$ cat src/rtl/vram_rect_fill_if.sv
// Control/status and VRAM port bundle for the rectangle-fill engine.
// The slave side is the engine; the master side is the requester plus the VRAM port.
interface vram_rect_fill_if #(
  parameter int WORD_SIZE     = 16,
  parameter int ADDRESS_WIDTH = 16
);
  logic                     start;
  logic [8:0]               x0;
  logic [7:0]               y0;
  logic [8:0]               width;
  logic [7:0]               height;
  logic [3:0]               colour;
  logic                     busy;
  logic                     done;
  logic                     vram_enable;
  logic                     vram_rw;
  logic [ADDRESS_WIDTH-1:0] vram_addr;
  logic [WORD_SIZE-1:0]     vram_data_out;
  logic [WORD_SIZE-1:0]     vram_data_in;

  modport slave (
    input  start, x0, y0, width, height, colour, vram_data_in,
    output busy, done, vram_enable, vram_rw, vram_addr, vram_data_out
  );

  modport master (
    output start, x0, y0, width, height, colour, vram_data_in,
    input  busy, done, vram_enable, vram_rw, vram_addr, vram_data_out
  );
endinterface

$ cat src/rtl/vram_rect_fill.sv
// Solid rectangle fill into packed 4bpp VRAM (4 pixels per 16-bit word, 80 words per row).
// Fully covered words are written directly; partially covered words use read-modify-write.
module vram_rect_fill #(
  parameter int SCREEN_WIDTH  = 320,
  parameter int SCREEN_HEIGHT = 240,
  parameter int WORD_SIZE     = 16,
  parameter int PIXEL_BITS    = 4,
  parameter int ADDRESS_WIDTH = 16
) (
  input logic             clock,
  input logic             reset,
  vram_rect_fill_if.slave bus
);
  localparam int PIXELS_PER_WORD = WORD_SIZE / PIXEL_BITS;
  localparam int PIX_SHIFT       = $clog2(PIXELS_PER_WORD);
  localparam int COL_W           = 9 - PIX_SHIFT;
  localparam int WORDS_PER_ROW   = SCREEN_WIDTH / PIXELS_PER_WORD;
  localparam logic [9:0] X_LIMIT     = 10'(SCREEN_WIDTH);
  localparam logic [8:0] Y_LIMIT     = 9'(SCREEN_HEIGHT);
  localparam logic [9:0] WORD_PIXELS = 10'(PIXELS_PER_WORD);
  localparam logic [ADDRESS_WIDTH-1:0] ROW_STRIDE = ADDRESS_WIDTH'(WORDS_PER_ROW);

  typedef enum logic [2:0] {IDLE, SETUP, WORD, RD, MERGE, NEXT, FIN} state_t;

  state_t                     state_q, state_d;
  logic [8:0]                 x0_q, x0_d, width_q, width_d;
  logic [7:0]                 y0_q, y0_d, height_q, height_d;
  logic [PIXEL_BITS-1:0]      colour_q, colour_d;
  logic [COL_W-1:0]           col_q, col_d;
  logic [8:0]                 row_q, row_d;
  logic [ADDRESS_WIDTH-1:0]   base_q, base_d;
  logic [PIXELS_PER_WORD-1:0] mask_q, mask_d;
  logic                       busy_q, busy_d, done_q, done_d;
  logic                       en_q, en_d, rw_q, rw_d, merge_q, merge_d;
  logic [ADDRESS_WIDTH-1:0]   addr_q, addr_d;
  logic [WORD_SIZE-1:0]       data_q, data_d;

  // Clip with widened sums so x0+width and y0+height can never wrap.
  logic [9:0] x_sum, x_end;
  logic [8:0] y_sum, y_end;
  logic       empty;

  assign x_sum = {1'b0, x0_q} + {1'b0, width_q};
  assign x_end = (x_sum > X_LIMIT) ? X_LIMIT : x_sum;
  assign y_sum = {1'b0, y0_q} + {1'b0, height_q};
  assign y_end = (y_sum > Y_LIMIT) ? Y_LIMIT : y_sum;
  assign empty = (width_q == 9'd0) || (height_q == 8'd0) ||
                 ({1'b0, x0_q} >= X_LIMIT) || ({1'b0, y0_q} >= Y_LIMIT);

  logic [COL_W-1:0]           first_col, step_col, cand_col;
  logic [8:0]                 step_row;
  logic [ADDRESS_WIDTH-1:0]   step_base, cand_base, cand_addr;
  logic [9:0]                 word_end;
  logic                       row_last, rect_last;
  logic [PIXELS_PER_WORD-1:0] cand_mask;
  logic [WORD_SIZE-1:0]       fill_word, merged_word;

  assign first_col = x0_q[8:PIX_SHIFT];
  assign word_end  = {1'b0, col_q, {PIX_SHIFT{1'b0}}} + WORD_PIXELS;
  assign row_last  = (word_end >= x_end);
  assign rect_last = row_last && ((row_q + 9'd1) >= {1'b0, y_end[7:0]} + {y_end[8], 8'd0});
  assign step_col  = row_last ? first_col : col_q + COL_W'(1);
  assign step_row  = row_last ? row_q + 9'd1 : row_q;
  assign step_base = row_last ? base_q + ROW_STRIDE : base_q;

  // The word about to be entered: the first word when leaving SETUP, else the advanced one.
  assign cand_col  = (state_q == SETUP) ? first_col : step_col;
  assign cand_base = (state_q == SETUP) ? ADDRESS_WIDTH'(y0_q) * ROW_STRIDE : step_base;
  assign cand_addr = cand_base + ADDRESS_WIDTH'(cand_col);
  assign fill_word = {PIXELS_PER_WORD{colour_q}};

  generate
    for (genvar gi = 0; gi < PIXELS_PER_WORD; gi++) begin : g_nibble
      localparam int HI = WORD_SIZE - 1 - gi * PIXEL_BITS;
      logic [9:0] pix;
      assign pix           = {1'b0, cand_col, PIX_SHIFT'(gi)};
      assign cand_mask[gi] = (pix >= {1'b0, x0_q}) && (pix < x_end);
      assign merged_word[HI -: PIXEL_BITS] =
        mask_q[gi] ? colour_q : bus.vram_data_in[HI -: PIXEL_BITS];
    end
  endgenerate

  always_comb begin
    state_d  = state_q;
    x0_d     = x0_q;
    y0_d     = y0_q;
    width_d  = width_q;
    height_d = height_q;
    colour_d = colour_q;
    col_d    = col_q;
    row_d    = row_q;
    base_d   = base_q;
    mask_d   = mask_q;
    busy_d   = busy_q;
    addr_d   = addr_q;
    data_d   = data_q;
    done_d   = 1'b0;
    en_d     = 1'b0;
    rw_d     = 1'b0;
    merge_d  = 1'b0;
    case (state_q)
      IDLE: begin
        if (bus.start) begin
          x0_d     = bus.x0;
          y0_d     = bus.y0;
          width_d  = bus.width;
          height_d = bus.height;
          colour_d = bus.colour;
          busy_d   = 1'b1;
          state_d  = SETUP;
        end
      end
      SETUP, NEXT: begin
        if ((state_q == SETUP && empty) || (state_q == NEXT && rect_last)) begin
          state_d = FIN;
          busy_d  = 1'b0;
          done_d  = 1'b1;
        end else begin
          state_d = WORD;
          col_d   = cand_col;
          row_d   = (state_q == SETUP) ? {1'b0, y0_q} : step_row;
          base_d  = cand_base;
          mask_d  = cand_mask;
          addr_d  = cand_addr;
          if (&cand_mask) begin
            en_d   = 1'b1;
            rw_d   = 1'b1;
            data_d = fill_word;
          end
        end
      end
      WORD: begin
        if (&mask_q) begin
          state_d = NEXT;
        end else begin
          state_d = RD;
          en_d    = 1'b1;
        end
      end
      RD: begin
        state_d = MERGE;
        en_d    = 1'b1;
        rw_d    = 1'b1;
        merge_d = 1'b1;
      end
      MERGE:   state_d = NEXT;
      FIN:     state_d = IDLE;
      default: state_d = IDLE;
    endcase
  end

  always_ff @(posedge clock or negedge reset) begin
    if (!reset) begin
      state_q  <= IDLE;
      x0_q     <= '0;
      y0_q     <= '0;
      width_q  <= '0;
      height_q <= '0;
      colour_q <= '0;
      col_q    <= '0;
      row_q    <= '0;
      base_q   <= '0;
      mask_q   <= '0;
      busy_q   <= 1'b0;
      done_q   <= 1'b0;
      en_q     <= 1'b0;
      rw_q     <= 1'b0;
      merge_q  <= 1'b0;
      addr_q   <= '0;
      data_q   <= '0;
    end else begin
      state_q  <= state_d;
      x0_q     <= x0_d;
      y0_q     <= y0_d;
      width_q  <= width_d;
      height_q <= height_d;
      colour_q <= colour_d;
      col_q    <= col_d;
      row_q    <= row_d;
      base_q   <= base_d;
      mask_q   <= mask_d;
      busy_q   <= busy_d;
      done_q   <= done_d;
      en_q     <= en_d;
      rw_q     <= rw_d;
      merge_q  <= merge_d;
      addr_q   <= addr_d;
      data_q   <= data_d;
    end
  end

  assign bus.busy        = busy_q;
  assign bus.done        = done_q;
  assign bus.vram_enable = en_q;
  assign bus.vram_rw     = rw_q;
  assign bus.vram_addr   = addr_q;
  // The merge write carries the read data returning in the same cycle.
  assign bus.vram_data_out = merge_q ? merged_word : data_q;
endmodule

$ cat src/flat_wrapper.sv
// flat-port wrapper written by rule: the top's interface ports become plain ports
module vram_rect_fill_flat 
#(
  parameter int SCREEN_WIDTH  = 320,
  parameter int SCREEN_HEIGHT = 240,
  parameter int WORD_SIZE     = 16,
  parameter int PIXEL_BITS    = 4,
  parameter int ADDRESS_WIDTH = 16
)
  (clock, reset, bus_start, bus_x0, bus_y0, bus_width, bus_height, bus_colour, bus_vram_data_in, bus_busy, bus_done, bus_vram_enable, bus_vram_rw, bus_vram_addr, bus_vram_data_out);
  vram_rect_fill_if #(.WORD_SIZE(WORD_SIZE), .ADDRESS_WIDTH(ADDRESS_WIDTH)) bus_i ();
  input logic clock;
  input logic reset;
  input wire logic [$bits(bus_i.start)-1:0] bus_start;
  input wire logic [$bits(bus_i.x0)-1:0] bus_x0;
  input wire logic [$bits(bus_i.y0)-1:0] bus_y0;
  input wire logic [$bits(bus_i.width)-1:0] bus_width;
  input wire logic [$bits(bus_i.height)-1:0] bus_height;
  input wire logic [$bits(bus_i.colour)-1:0] bus_colour;
  input wire logic [$bits(bus_i.vram_data_in)-1:0] bus_vram_data_in;
  output wire logic [$bits(bus_i.busy)-1:0] bus_busy;
  output wire logic [$bits(bus_i.done)-1:0] bus_done;
  output wire logic [$bits(bus_i.vram_enable)-1:0] bus_vram_enable;
  output wire logic [$bits(bus_i.vram_rw)-1:0] bus_vram_rw;
  output wire logic [$bits(bus_i.vram_addr)-1:0] bus_vram_addr;
  output wire logic [$bits(bus_i.vram_data_out)-1:0] bus_vram_data_out;
  assign bus_i.start = bus_start;
  assign bus_i.x0 = bus_x0;
  assign bus_i.y0 = bus_y0;
  assign bus_i.width = bus_width;
  assign bus_i.height = bus_height;
  assign bus_i.colour = bus_colour;
  assign bus_i.vram_data_in = bus_vram_data_in;
  assign bus_busy = bus_i.busy;
  assign bus_done = bus_i.done;
  assign bus_vram_enable = bus_i.vram_enable;
  assign bus_vram_rw = bus_i.vram_rw;
  assign bus_vram_addr = bus_i.vram_addr;
  assign bus_vram_data_out = bus_i.vram_data_out;
  vram_rect_fill #(.SCREEN_WIDTH(SCREEN_WIDTH), .SCREEN_HEIGHT(SCREEN_HEIGHT), .WORD_SIZE(WORD_SIZE), .PIXEL_BITS(PIXEL_BITS), .ADDRESS_WIDTH(ADDRESS_WIDTH)) u_core (.clock(clock), .reset(reset), .bus(bus_i));
endmodule
$ cat config.mk
export PLATFORM = ihp-sg13g2
export DESIGN_NAME = vram_rect_fill_flat
export DESIGN_NICKNAME = d
export VERILOG_FILES = /design/src/rtl/vram_rect_fill_if.sv /design/src/rtl/vram_rect_fill.sv /design/src/flat_wrapper.sv
export SDC_FILE = /design/constraint.sdc
export NUM_CORES = 1
export LEC_CHECK = 0
export BUFFER_PORTS_ARGS = -buffer_cell sg13g2_buf_4
export CAP_MARGIN = 15
export CORE_ASPECT_RATIO = 2
export CORE_UTILIZATION = 55
export DETAILED_ROUTE_END_ITERATION = 8
export PLACE_DENSITY = 0.85
export SLEW_MARGIN = 10
export SYNTH_ARGS = -nofsm -noshare
export SYNTH_HDL_FRONTEND = slang
export SYNTH_SLANG_ARGS = --single-unit
$ cat constraint.sdc
create_clock -name clock -period 2.95 [get_ports clock]
set_input_delay 0.1475 -clock clock [delete_from_list [all_inputs] [get_ports clock]]
set_output_delay 0.1475 -clock clock [all_outputs]
set_load 0.01 [all_outputs]
==> results by group, run 1 <==
Timing
  • Endpoints failing setup: 33
  • Final Max Slew Viols: 0
  • Highest clock rate: 307.8 MHz
  • Slew HR: 80.57%
  • Period Utilization, post-route: 110.1%
  • Final TNS setup: -5.903 ns
  • Final min period: 3.249 ns
  • Final Hold Vio Count: 0
  • Least-Margin Pin Slew: 0.4873 ns
  • Hold Slack: ~0.036 ns
  • Setup WS post-layout: -0.2987 ns
  • Max-fanout violation count: 1
  • Unrepaired setup endpoints after global routing: true
  • Skew final: about 0.0055 ns

Detailed routing
  • Number of detailed-route iterations in the first pass: 5
  • Remaining DRCs: 0
  • Post-route ant nets: 0
  • Routed WL: 36.53 mm
  • Vias after detailed routing: 9240
  • WL per Instance: ~26 um
  • Starting DRC count in detailed routing: 930
  • Vias per inst: 6.572

CTS
  • Later-pin clock latency in the skew report: roughly 0.30 ns
  • H-tree depth: 4
  • Clock root cell: buf_8
  • CTS tree: built
  • CTS Buffer Depth: 2
  • Clock transition at path regs: 0.03 ns
  • Clock sinks: slightly above 100
  • CTS buffer count: 17

Logic synthesis
  • Warnings, synthesis: 1
  • Synth cell count leaders: o21ai_1, nand2_1, dfrbpq_1
  • Seq cells post-synth: a little over 100
  • Synth area leaders: dfrbpq_1, o21ai_1, mux2_1, xnor2_1, nand2_1
  • Cells after synthesis: 1083
  • Top-count cell post-synth: o21ai_1
  • Post-synth top flop: dfrbpq_1
  • Post-Syn Area: ~0.015 mm^2
  • Syn Area/Cell: 13.62 um^2
  • Seq/Total Area, Yosys: approximately a third
  • Synth cell types: 33
  • Syn Nets: 1140
  • Top cell type by total area after synthesis: dfrbpq_1
  • Synth top area share: 33.87%

Finish
  • Fillcell total: between 1000 and 1500
  • Nets: around 1500
  • Diodes inserted: 0
  • Area delta synth->final: 26.55%
  • Share of cells above drive strength 1: about 15%

Status
  • Status: complete, but fails checks
  • Failing checks: max-fanout violations, negative setup slack

Die
  • Die Area: 0.04021 mm^2
  • Num rows: 60
  • Taps Inserted: 0
  • I/O pins: 93
  • Initial Utilization: a little under three fifths
  • Die W: 150.8 um
  • Die height: 266.6 um
  • Core area: 0.02613 mm^2

Global routing
  • Vias in the first global route: about 8200
  • Largest net degree at the start of global routing: 17
  • Number of antenna violations at the first check in global routing: 0
  • Grt total ovfl: 0
  • GRT Resource Usage Total: 11.99%
  • First-pass GRT wire length: 55.43 mm

Run
  • Max-Cap Viols: 0

Critical path
  • Worst-path fanout max: 6
  • CP startpoint kind: flip-flop
  • CP Data Required Time: roughly 3.1 ns
  • Critical path arrival: 3.42 ns
  • Worst reg2reg path depth: 22
  • Worst Path Class, Setup: flip-flop to flip-flop
  • CP endpoint kind: flip-flop

Placement
  • HPWL after DPL: 27.90 mm
  • Routability cong.: around 0.5
  • PortBufs: 92

Min path
  • Hold depth: 2
  • Hold Crit Class: primary input to flip-flop
## cell usage in the layout (no fill, tap or decap), types with 28 or more instances in the layout
master	instances
mux2_1	54
nand2b_1	35
xnor2_1	54
nand3_1	50
inv_1	55
nand2_1	100
buf_4	95
and2_1	28
dfrbpq_1	97
buf_2	35
a21oi_1	71
nor2_1	71
o21ai_1	131
buf_1	257
## per-layer routing
| metal | GRT usage (%) | wire length, um |
|---|---|---|
| Metal2 | 35.18 | 19870 |
| Metal3 | 12.37 | 11090 |
| Metal4 | 2.647 | 5530 |
| Metal5 | 0 | 42 |
## timing repair
item / in CTS / in global routing
hold endpoints to repair: 0 / 2
hold buffers: 0 / 2
resized for setup: 34 / 31
gates cloned: 0 / 0
setup buffers: 36 / 19
setup endpoints to repair: 36 / 57
pin swaps: 49 / 22
## stage by stage
step	cell area, um^2	cells	setup WS (ns)	utilization, %
6_report	18670	1406	-0.2987	71.46
5_1_grt	18670	1406	-0.5566	71.46
4_1_cts	18380	1387	-0.1828	70.36
3_5_place_dp	17190	1327	-0.2706	65.80
3_3_place_gp	17190	1327	-0.1932	65.80
2_1_floorplan	14790	1083	-0.04151	-
## final cells by class
class	instances	area (um^2)	area share (%)
Clock inverter	10	54.43	0.2915
Inverter	47	259.5	1.390
Sequential cell	102	5006	26.81
Timing Repair Buffer	397	3783	20.26
Clock buffer	17	749.3	4.014
Multi-Input combinational cell	833	8818	47.23
## worst max-delay path, stage by stage (launching register included)
cell and delay (ns):
dfrbpq_1 0.24, a21oi_1 0.10, buf_1 0.08, a21o_2 0.16
o21ai_1 0.15, and4_1 0.19, or3_1 0.12, buf_2 0.12
o21ai_1 0.07, a21o_1 0.13, a21o_1 0.13, and3_2 0.10
o21ai_1 0.13, buf_2 0.14, and4_1 0.20, nand4_1 0.14
buf_1 0.11, nor3_2 0.11, xnor2_1 0.10, o21ai_1 0.17
nand4_1 0.17, o21ai_1 0.12, nand3_1 0.11
## flip-flops by register name, indices dropped and copies added (netlist names)
register / cells
u_core.mask_q: 4
u_core.bus.vram_rw: 1
u_core.x0_q: 9
u_core.bus.done: 1
u_core.colour_q: 4
u_core.bus.vram_addr: 16
u_core.col_q: 7
u_core.data_q: 4
u_core.state_q: 3
u_core.row_q: 9
u_core.height_q: 8
u_core.width_q: 9
u_core.y0_q: 8
u_core.bus.vram_enable: 1
u_core.merge_q: 1
u_core.base_q: 16
u_core.bus.busy: 1
## logic make-up after synthesis
family                    after synthesis  share of synthesized area (%)
AOI/OAI and AO/OA                     282                          19.17
xor gates and xnor gates               74                          7.281
buffers and inverters                 148                          7.589
DFF                                   102                          33.87
muxes                                  55                          6.765
and+or+nand+nor                       422                          25.32
## final timing paths
check / start / to / slack [ns]
setup / recovery: u_core.x0_q[2] / u_core.bus.vram_addr[15] / -0.30
hold / removal: bus_colour[1] / u_core.colour_q[1] / 0.04
setup reg to reg: u_core.x0_q[2] / u_core.bus.vram_addr[15] / -0.30
hold reg to reg: u_core.bus.vram_addr[0] / u_core.bus.vram_addr[0] / 0.29
max in group asynchronous: reset / u_core.y0_q[4] / 2.09
min in group asynchronous: reset / u_core.bus.vram_addr[0] / 0.25
Power of run 1 is not shown: default switching activity piles up to over one toggle a cycle in this logic, so the estimate is an artifact.
==> inputs of run 2 (changes only) <==
--- a/config.mk
+++ b/config.mk
@@ -8,9 +8,10 @@
 export BUFFER_PORTS_ARGS = -buffer_cell sg13g2_buf_4
 export CAP_MARGIN = 15
 export CORE_ASPECT_RATIO = 2
-export CORE_UTILIZATION = 55
+export CORE_MARGIN = 17
+export CORE_UTILIZATION = 61
 export DETAILED_ROUTE_END_ITERATION = 8
-export PLACE_DENSITY = 0.85
+export PLACE_DENSITY = 0.89
 export SLEW_MARGIN = 10
 export SYNTH_ARGS = -nofsm -noshare
 export SYNTH_HDL_FRONTEND = slang
==> constraint.sdc (replaced) <==
create_clock -name clock -period 3.2 [get_ports clock]
set_input_delay 0.16 -clock clock [delete_from_list [all_inputs] [get_ports clock]]
set_output_delay 0.16 -clock clock [all_outputs]
set_load 0.01 [all_outputs]
==> results by group, run 2 (same netlist as run 1, synthesis figures left out) <==
CTS
  • Clock root cell: buf_8 (unchanged)
  • CTS buffer count: 17 (unchanged)
  • H-tree depth: 4 (unchanged)
  • CTS Buffer Depth: 2 (unchanged)
  • Clock sinks: 102 (unchanged)
  • Later-pin clock latency in the skew report: 0.31 ns (was 0.30 ns)
  • CTS tree: built (unchanged)
  • Clock transition at path regs: 0.03 ns (about the same)

Critical path
  • CP endpoint kind: flip-flop (unchanged)
  • Max incr delay on CP: 0.23 ns (was 0.24 ns)
  • Cell repeated most along the worst path: buf_1 (was o21ai_1)
  • CP Data Required Time: 3.38 ns (was 3.12 ns)
  • CP startpoint kind: flip-flop (unchanged)
  • Worst-path fanout max: 5 (was 6)
  • Worst Path Class, Setup: flip-flop to flip-flop (unchanged)
  • CP bufs+invs: 18 (was 4)
  • Worst path slowest cell: a221oi_1 (was dfrbpq_1)
  • Critical path arrival: 3.71 ns (was 3.42 ns)
  • Largest delay share family, worst path: buffers and inverters (was compound AO/OA/AOI/OAI gates)

Timing
  • Skew final: 0.008019 ns (was 0.005528 ns)
  • Final Hold Vio Count: 0 (unchanged)
  • Final Max Slew Viols: 0 (unchanged)
  • Max-fanout violation count: 1 (unchanged)
  • Least-Margin Pin Slew: 0.5333 ns (was 0.4873 ns)
  • Period Utilization, post-route: 110.5% (was 110.1%)
  • Final TNS setup: -4.865 ns (was -5.903 ns)
  • Setup WS post-layout: -0.3346 ns (was -0.2987 ns)
  • Unrepaired setup endpoints after global routing: true (unchanged)
  • Slew HR: 78.73% (was 80.57%)
  • Endpoints failing setup: 30 (was 33)
  • Hold Slack: 0.04960 ns (was 0.03644 ns)
  • Highest clock rate: 282.9 MHz (was 307.8 MHz)
  • Final min period: 3.535 ns (was 3.249 ns)

Global routing
  • Vias in the first global route: 8259 (was 8155)
  • Grt total ovfl: 0 (unchanged)
  • GRT Resource Usage Total: 13.15% (was 11.99%)
  • Number of antenna violations at the first check in global routing: 0 (unchanged)
  • First-pass GRT wire length: 55.41 mm (was 55.43 mm)
  • Largest net degree at the start of global routing: 17 (unchanged)

Die
  • I/O pins: 93 (unchanged)
  • Taps Inserted: 0 (unchanged)
  • Die W: 144.0 um (was 150.8 um)
  • Num rows: 57 (was 60)
  • Die height: 253.9 um (was 266.6 um)
  • Core area: 0.02358 mm^2 (was 0.02613 mm^2)
  • Initial Utilization: 62.57% (was 56.47%)
  • Die Area: 0.03656 mm^2 (was 0.04021 mm^2)

Detailed routing
  • Top Layer Used: Metal5 (unchanged)
  • Starting DRC count in detailed routing: 928 (was 930)
  • Routed Metal4 length: 5.707 mm (was 5.530 mm)
  • DRT Metal2 WL: 20.11 mm (was 19.87 mm)
  • Post-route ant nets: 0 (unchanged)
  • Length of routed Metal3 wiring: 12.00 mm (was 11.09 mm)
  • WL per Instance: 27.17 um (was 25.98 um)
  • Routed WL: 37.85 mm (was 36.53 mm)
  • Remaining DRCs: 0 (unchanged)
  • Vias per inst: 6.891 (was 6.572)
  • Number of detailed-route iterations in the first pass: 5 (unchanged)
  • Vias after detailed routing: 9599 (was 9240)

Placement
  • PortBufs: 92 (unchanged)
  • HPWL after DPL: 26.26 mm (was 27.90 mm)
  • DP Worst Slack: -0.2080 ns (was -0.2706 ns)
  • Routability cong.: 0.5169 (was 0.4992)

Finish
  • Share of cells above drive strength 1: 14.00% (was 14.65%)
  • Most frequent cells in the layout: buf_1, o21ai_1, nand2_1 (unchanged)
  • Commonest non-fill, non-tap cell in the layout: buf_1 (unchanged)
  • Area delta synth->final: 26.84% (was 26.55%)
  • Nets: 1442 (was 1455)
  • Diodes inserted: 0 (unchanged)

Status
  • Status: complete, but fails checks (unchanged)
  • Failing checks: max-fanout violations, negative setup slack (unchanged)

Run
  • Max-Cap Viols: 0 (unchanged)

Min path
  • Hold Crit Class: primary input to flip-flop (unchanged)
[run 2: cell count changes in the layout (fill, tap and decap cells not counted), sizes merged]
cell / before / now
dlygate4sd3: 2 / 20
buf: 412 / 381
[run 2: area by class of cell]
cell class,instances,area (um^2)
sequential,102,5004
timing repair buffer,384,3885
inverter,47,257.6
clock buffer,17,749.3
fill,887,4868
multi-input combinational,833,8762
clock inverter,10,54.43
[run 2: layer usage]
layer | up-vias | global-route usage (%)
Metal1 | 4429 | -
Metal4 | 8 | 2.218
Metal3 | 817 | 14.68
Metal2 | 4345 | 37.94
Metal5 | - | 0
[run 2: final timing paths]
check                                              start                        to  slack, ns  depth (start not counted)
worst max-delay path                   u_core.width_q[2]          u_core.base_q[6]      -0.33                         31
worst min-delay path                           bus_x0[7]            u_core.x0_q[7]       0.05                          2
worst max register to register         u_core.width_q[2]          u_core.base_q[6]      -0.33                         31
worst min register to register  u_core.bus.vram_addr[11]  u_core.bus.vram_addr[11]       0.29                          2
max in group asynchronous                          reset          u_core.mask_q[3]       2.32                          4
min in group asynchronous                          reset            u_core.y0_q[2]       0.09                          1
[run 2: through the flow]
step	area [um^2]	utilization, %	cells
2_1_floorplan	14750	-	1083
3_3_place_gp	16890	71.62	1290
3_5_place_dp	16890	71.62	1290
4_1_cts	18000	76.35	1348
5_1_grt	18710	79.36	1393
6_report	18710	79.36	1393
[run 2: worst reg2reg max path: cells and delay by family, from the launching register on]
family | cells | stage delay, ns
compound gates | 9 | 1.21
buf+inv | 18 | 1.53
flops | 1 | 0.21
simple gates | 4 | 0.45
[run 2: what timing repair did]
action,in CTS,in global routing
endpoints found under the setup margin,39,51
resized for setup,13,45
pin swaps,20,43
hold buffers,0,20
setup buffers,31,42
endpoints found under the hold margin,0,20
Power of run 2 is left out for the same reason.
==> inputs of run 3 (changes only) <==
--- a/config.mk
+++ b/config.mk
@@ -16,3 +16,4 @@
 export SYNTH_ARGS = -nofsm -noshare
 export SYNTH_HDL_FRONTEND = slang
 export SYNTH_SLANG_ARGS = --single-unit
+export TNS_END_PERCENT = 30
==> results by group, run 3 (same netlist as run 1, synthesis figures left out) <==
Timing
  • Final min period: 3.533 ns (was 3.535 ns)
  • Final TNS setup: -4.840 ns (was -4.865 ns)
  • Slew HR: 78.76% (was 78.73%)
  • Period Utilization, post-route: 110.4% (was 110.5%)
  • Final Max Slew Viols: 0 (unchanged)
  • Least-Margin Pin Slew: 0.5327 ns (was 0.5333 ns)
  • Skew final: 0.006018 ns (was 0.008019 ns)
  • Setup WS post-layout: -0.3330 ns (was -0.3346 ns)
  • Max-fanout violation count: 1 (unchanged)
  • Endpoints failing setup: 31 (was 30)
  • Final Hold Vio Count: 0 (unchanged)
  • Highest clock rate: 283.0 MHz (was 282.9 MHz)
  • Unrepaired setup endpoints after global routing: true (unchanged)

Finish
  • Commonest non-fill, non-tap cell in the layout: buf_1 (unchanged)
  • Share of cells above drive strength 1: 13.79% (was 14.00%)
  • Util after Layout: 79.22% (was 79.36%)
  • Finished Layout Cells: 1392 (was 1393)
  • Diodes inserted: 0 (unchanged)
  • Reg area: 0.005004 mm^2 (unchanged)
  • Multi-input gate area: 0.008749 mm^2 (was 0.008762 mm^2)
  • Most frequent cells in the layout: buf_1, o21ai_1, nand2_1 (unchanged)
  • Fillcell total: 888 (was 887)
  • Area delta synth->final: 26.61% (was 26.84%)
  • Nets: 1441 (was 1442)

Min path
  • Hold Crit Class: primary input to flip-flop (unchanged)

CTS
  • CTS buffer count: 17 (unchanged)
  • Clock sinks: 102 (unchanged)
  • H-tree depth: 4 (unchanged)
  • Clock root cell: buf_8 (unchanged)
  • Clock transition at path regs: 0.03 ns (about the same)
  • CTS Buffer Depth: 2 (unchanged)
  • Later-pin clock latency in the skew report: 0.30 ns (was 0.31 ns)
  • CTS tree: built (unchanged)

Global routing
  • First-pass GRT wire length: 55.41 mm (unchanged)
  • Largest net degree at the start of global routing: 17 (unchanged)
  • Vias in the first global route: 8259 (unchanged)
  • Number of antenna violations at the first check in global routing: 0 (unchanged)
  • GRT Resource Usage Total: 13.15% (unchanged)
  • Grt total ovfl: 0 (unchanged)

Run
  • Max-Cap Viols: 0 (unchanged)

Die
  • I/O pins: 93 (unchanged)
  • Die W: 144.0 um (unchanged)
  • Core area: 0.02358 mm^2 (unchanged)
  • Initial Utilization: 62.57% (unchanged)
  • Die height: 253.9 um (unchanged)
  • Num rows: 57 (unchanged)
  • Taps Inserted: 0 (unchanged)
  • Die Area: 0.03656 mm^2 (unchanged)

Detailed routing
  • Vias per inst: 6.884 (was 6.891)
  • Starting DRC count in detailed routing: 949 (was 928)
  • Remaining DRCs: 0 (unchanged)
  • Post-route ant nets: 0 (unchanged)
  • WL per Instance: 27.05 um (was 27.17 um)
  • Routed WL: 37.65 mm (was 37.85 mm)
  • Vias after detailed routing: 9583 (was 9599)
  • Number of detailed-route iterations in the first pass: 5 (unchanged)

Placement
  • Placed Instances: 1290 (unchanged)
  • PortBufs: 92 (unchanged)
  • HPWL after DPL: 26.26 mm (unchanged)
  • Routability cong.: 0.5169 (unchanged)

Critical path
  • CP endpoint kind: flip-flop (unchanged)
  • CP Data Required Time: 3.38 ns (about the same)
  • Cell repeated most along the worst path: buf_1 (unchanged)
  • Worst Path Class, Setup: flip-flop to flip-flop (unchanged)
  • Worst-path fanout max: 5 (unchanged)
  • Worst path slowest cell: a221oi_1 (unchanged)
  • Critical path arrival: 3.71 ns (about the same)
  • CP startpoint kind: flip-flop (unchanged)
  • Max incr delay on CP: 0.23 ns (about the same)

Status
  • Status: complete, but fails checks (unchanged)
  • Failing checks: max-fanout violations, negative setup slack (unchanged)
run 3: changes by cell type in the layout (fill, tap and decap cells not counted):
cell / before / now
inv_4: 0 / 1
nor3_2: 4 / 3
a21oi_1: 75 / 76
buf_8: 10 / 9
inv_2: 1 / 0
a21oi_2: 8 / 7
nor3_1: 22 / 23
run 3: worst max-delay path: cells and delay by family, from the launching register on:
| family | cells | cell delay (ns) |
|---|---|---|
| AOI/OAI and AO/OA | 9 | 1.22 |
| and+or+nand+nor | 4 | 0.45 |
| DFF | 1 | 0.20 |
| buffers and inverters | 18 | 1.54 |
run 3: timing repair:
| item | in CTS | in global routing |
|---|---|---|
| resized for setup | 13 | 42 |
| endpoints found under the hold margin | 0 | 20 |
| hold buffers | 0 | 20 |
| pin swaps | 20 | 42 |
| setup endpoints to repair | 39 | 51 |
| setup buffers | 31 | 40 |
run 3: path summary, 6_finish.rpt:
| kind | depth (start not counted) | slack (ns) | endpoint | start |
|---|---|---|---|---|
| setup / recovery | 31 | -0.33 | u_core.base_q[6] | u_core.width_q[2] |
| hold / removal | 2 | 0.05 | u_core.x0_q[7] | bus_x0[7] |
| setup reg to reg | 31 | -0.33 | u_core.base_q[6] | u_core.width_q[2] |
| hold reg to reg | 2 | 0.29 | u_core.bus.vram_addr[11] | u_core.bus.vram_addr[11] |
| max in group asynchronous | 4 | 2.32 | u_core.mask_q[3] | reset |
| min in group asynchronous | 1 | 0.09 | u_core.y0_q[2] | reset |
run 3: metrics by stage:
| step | worst slack, ns | hold slack, ns | area, um^2 |
|---|---|---|---|
| after floorplan | 0.1975 | 0.2570 | 14750 |
| final | -0.3330 | 0.05041 | 18680 |
| after global routing | -0.5290 | 0.02494 | 18680 |
| after detailed placement | -0.2080 | 0.2828 | 16890 |
| after CTS | 0.002855 | 0.02004 | 18000 |
| after global placement | -0.09426 | 0.2797 | 16890 |
run 3: area by class of cell:
cell class	instances	share of cell area [%]
Clock inverter	10	0.2914
Sequential cell	102	26.79
Inverter	47	1.399
Multi-Input combinational cell	833	46.84
Timing Repair Buffer	383	20.67
Clock buffer	17	4.012
run 3: per-layer routing:
layer	up-vias	wire, um	track usage, %
Metal5	-	97	0
Metal2	4322	20080	37.94
Metal4	14	5631	2.218
Metal3	819	11840	14.68
Metal1	4428	-	-
Power of run 3 is left out for the same reason.
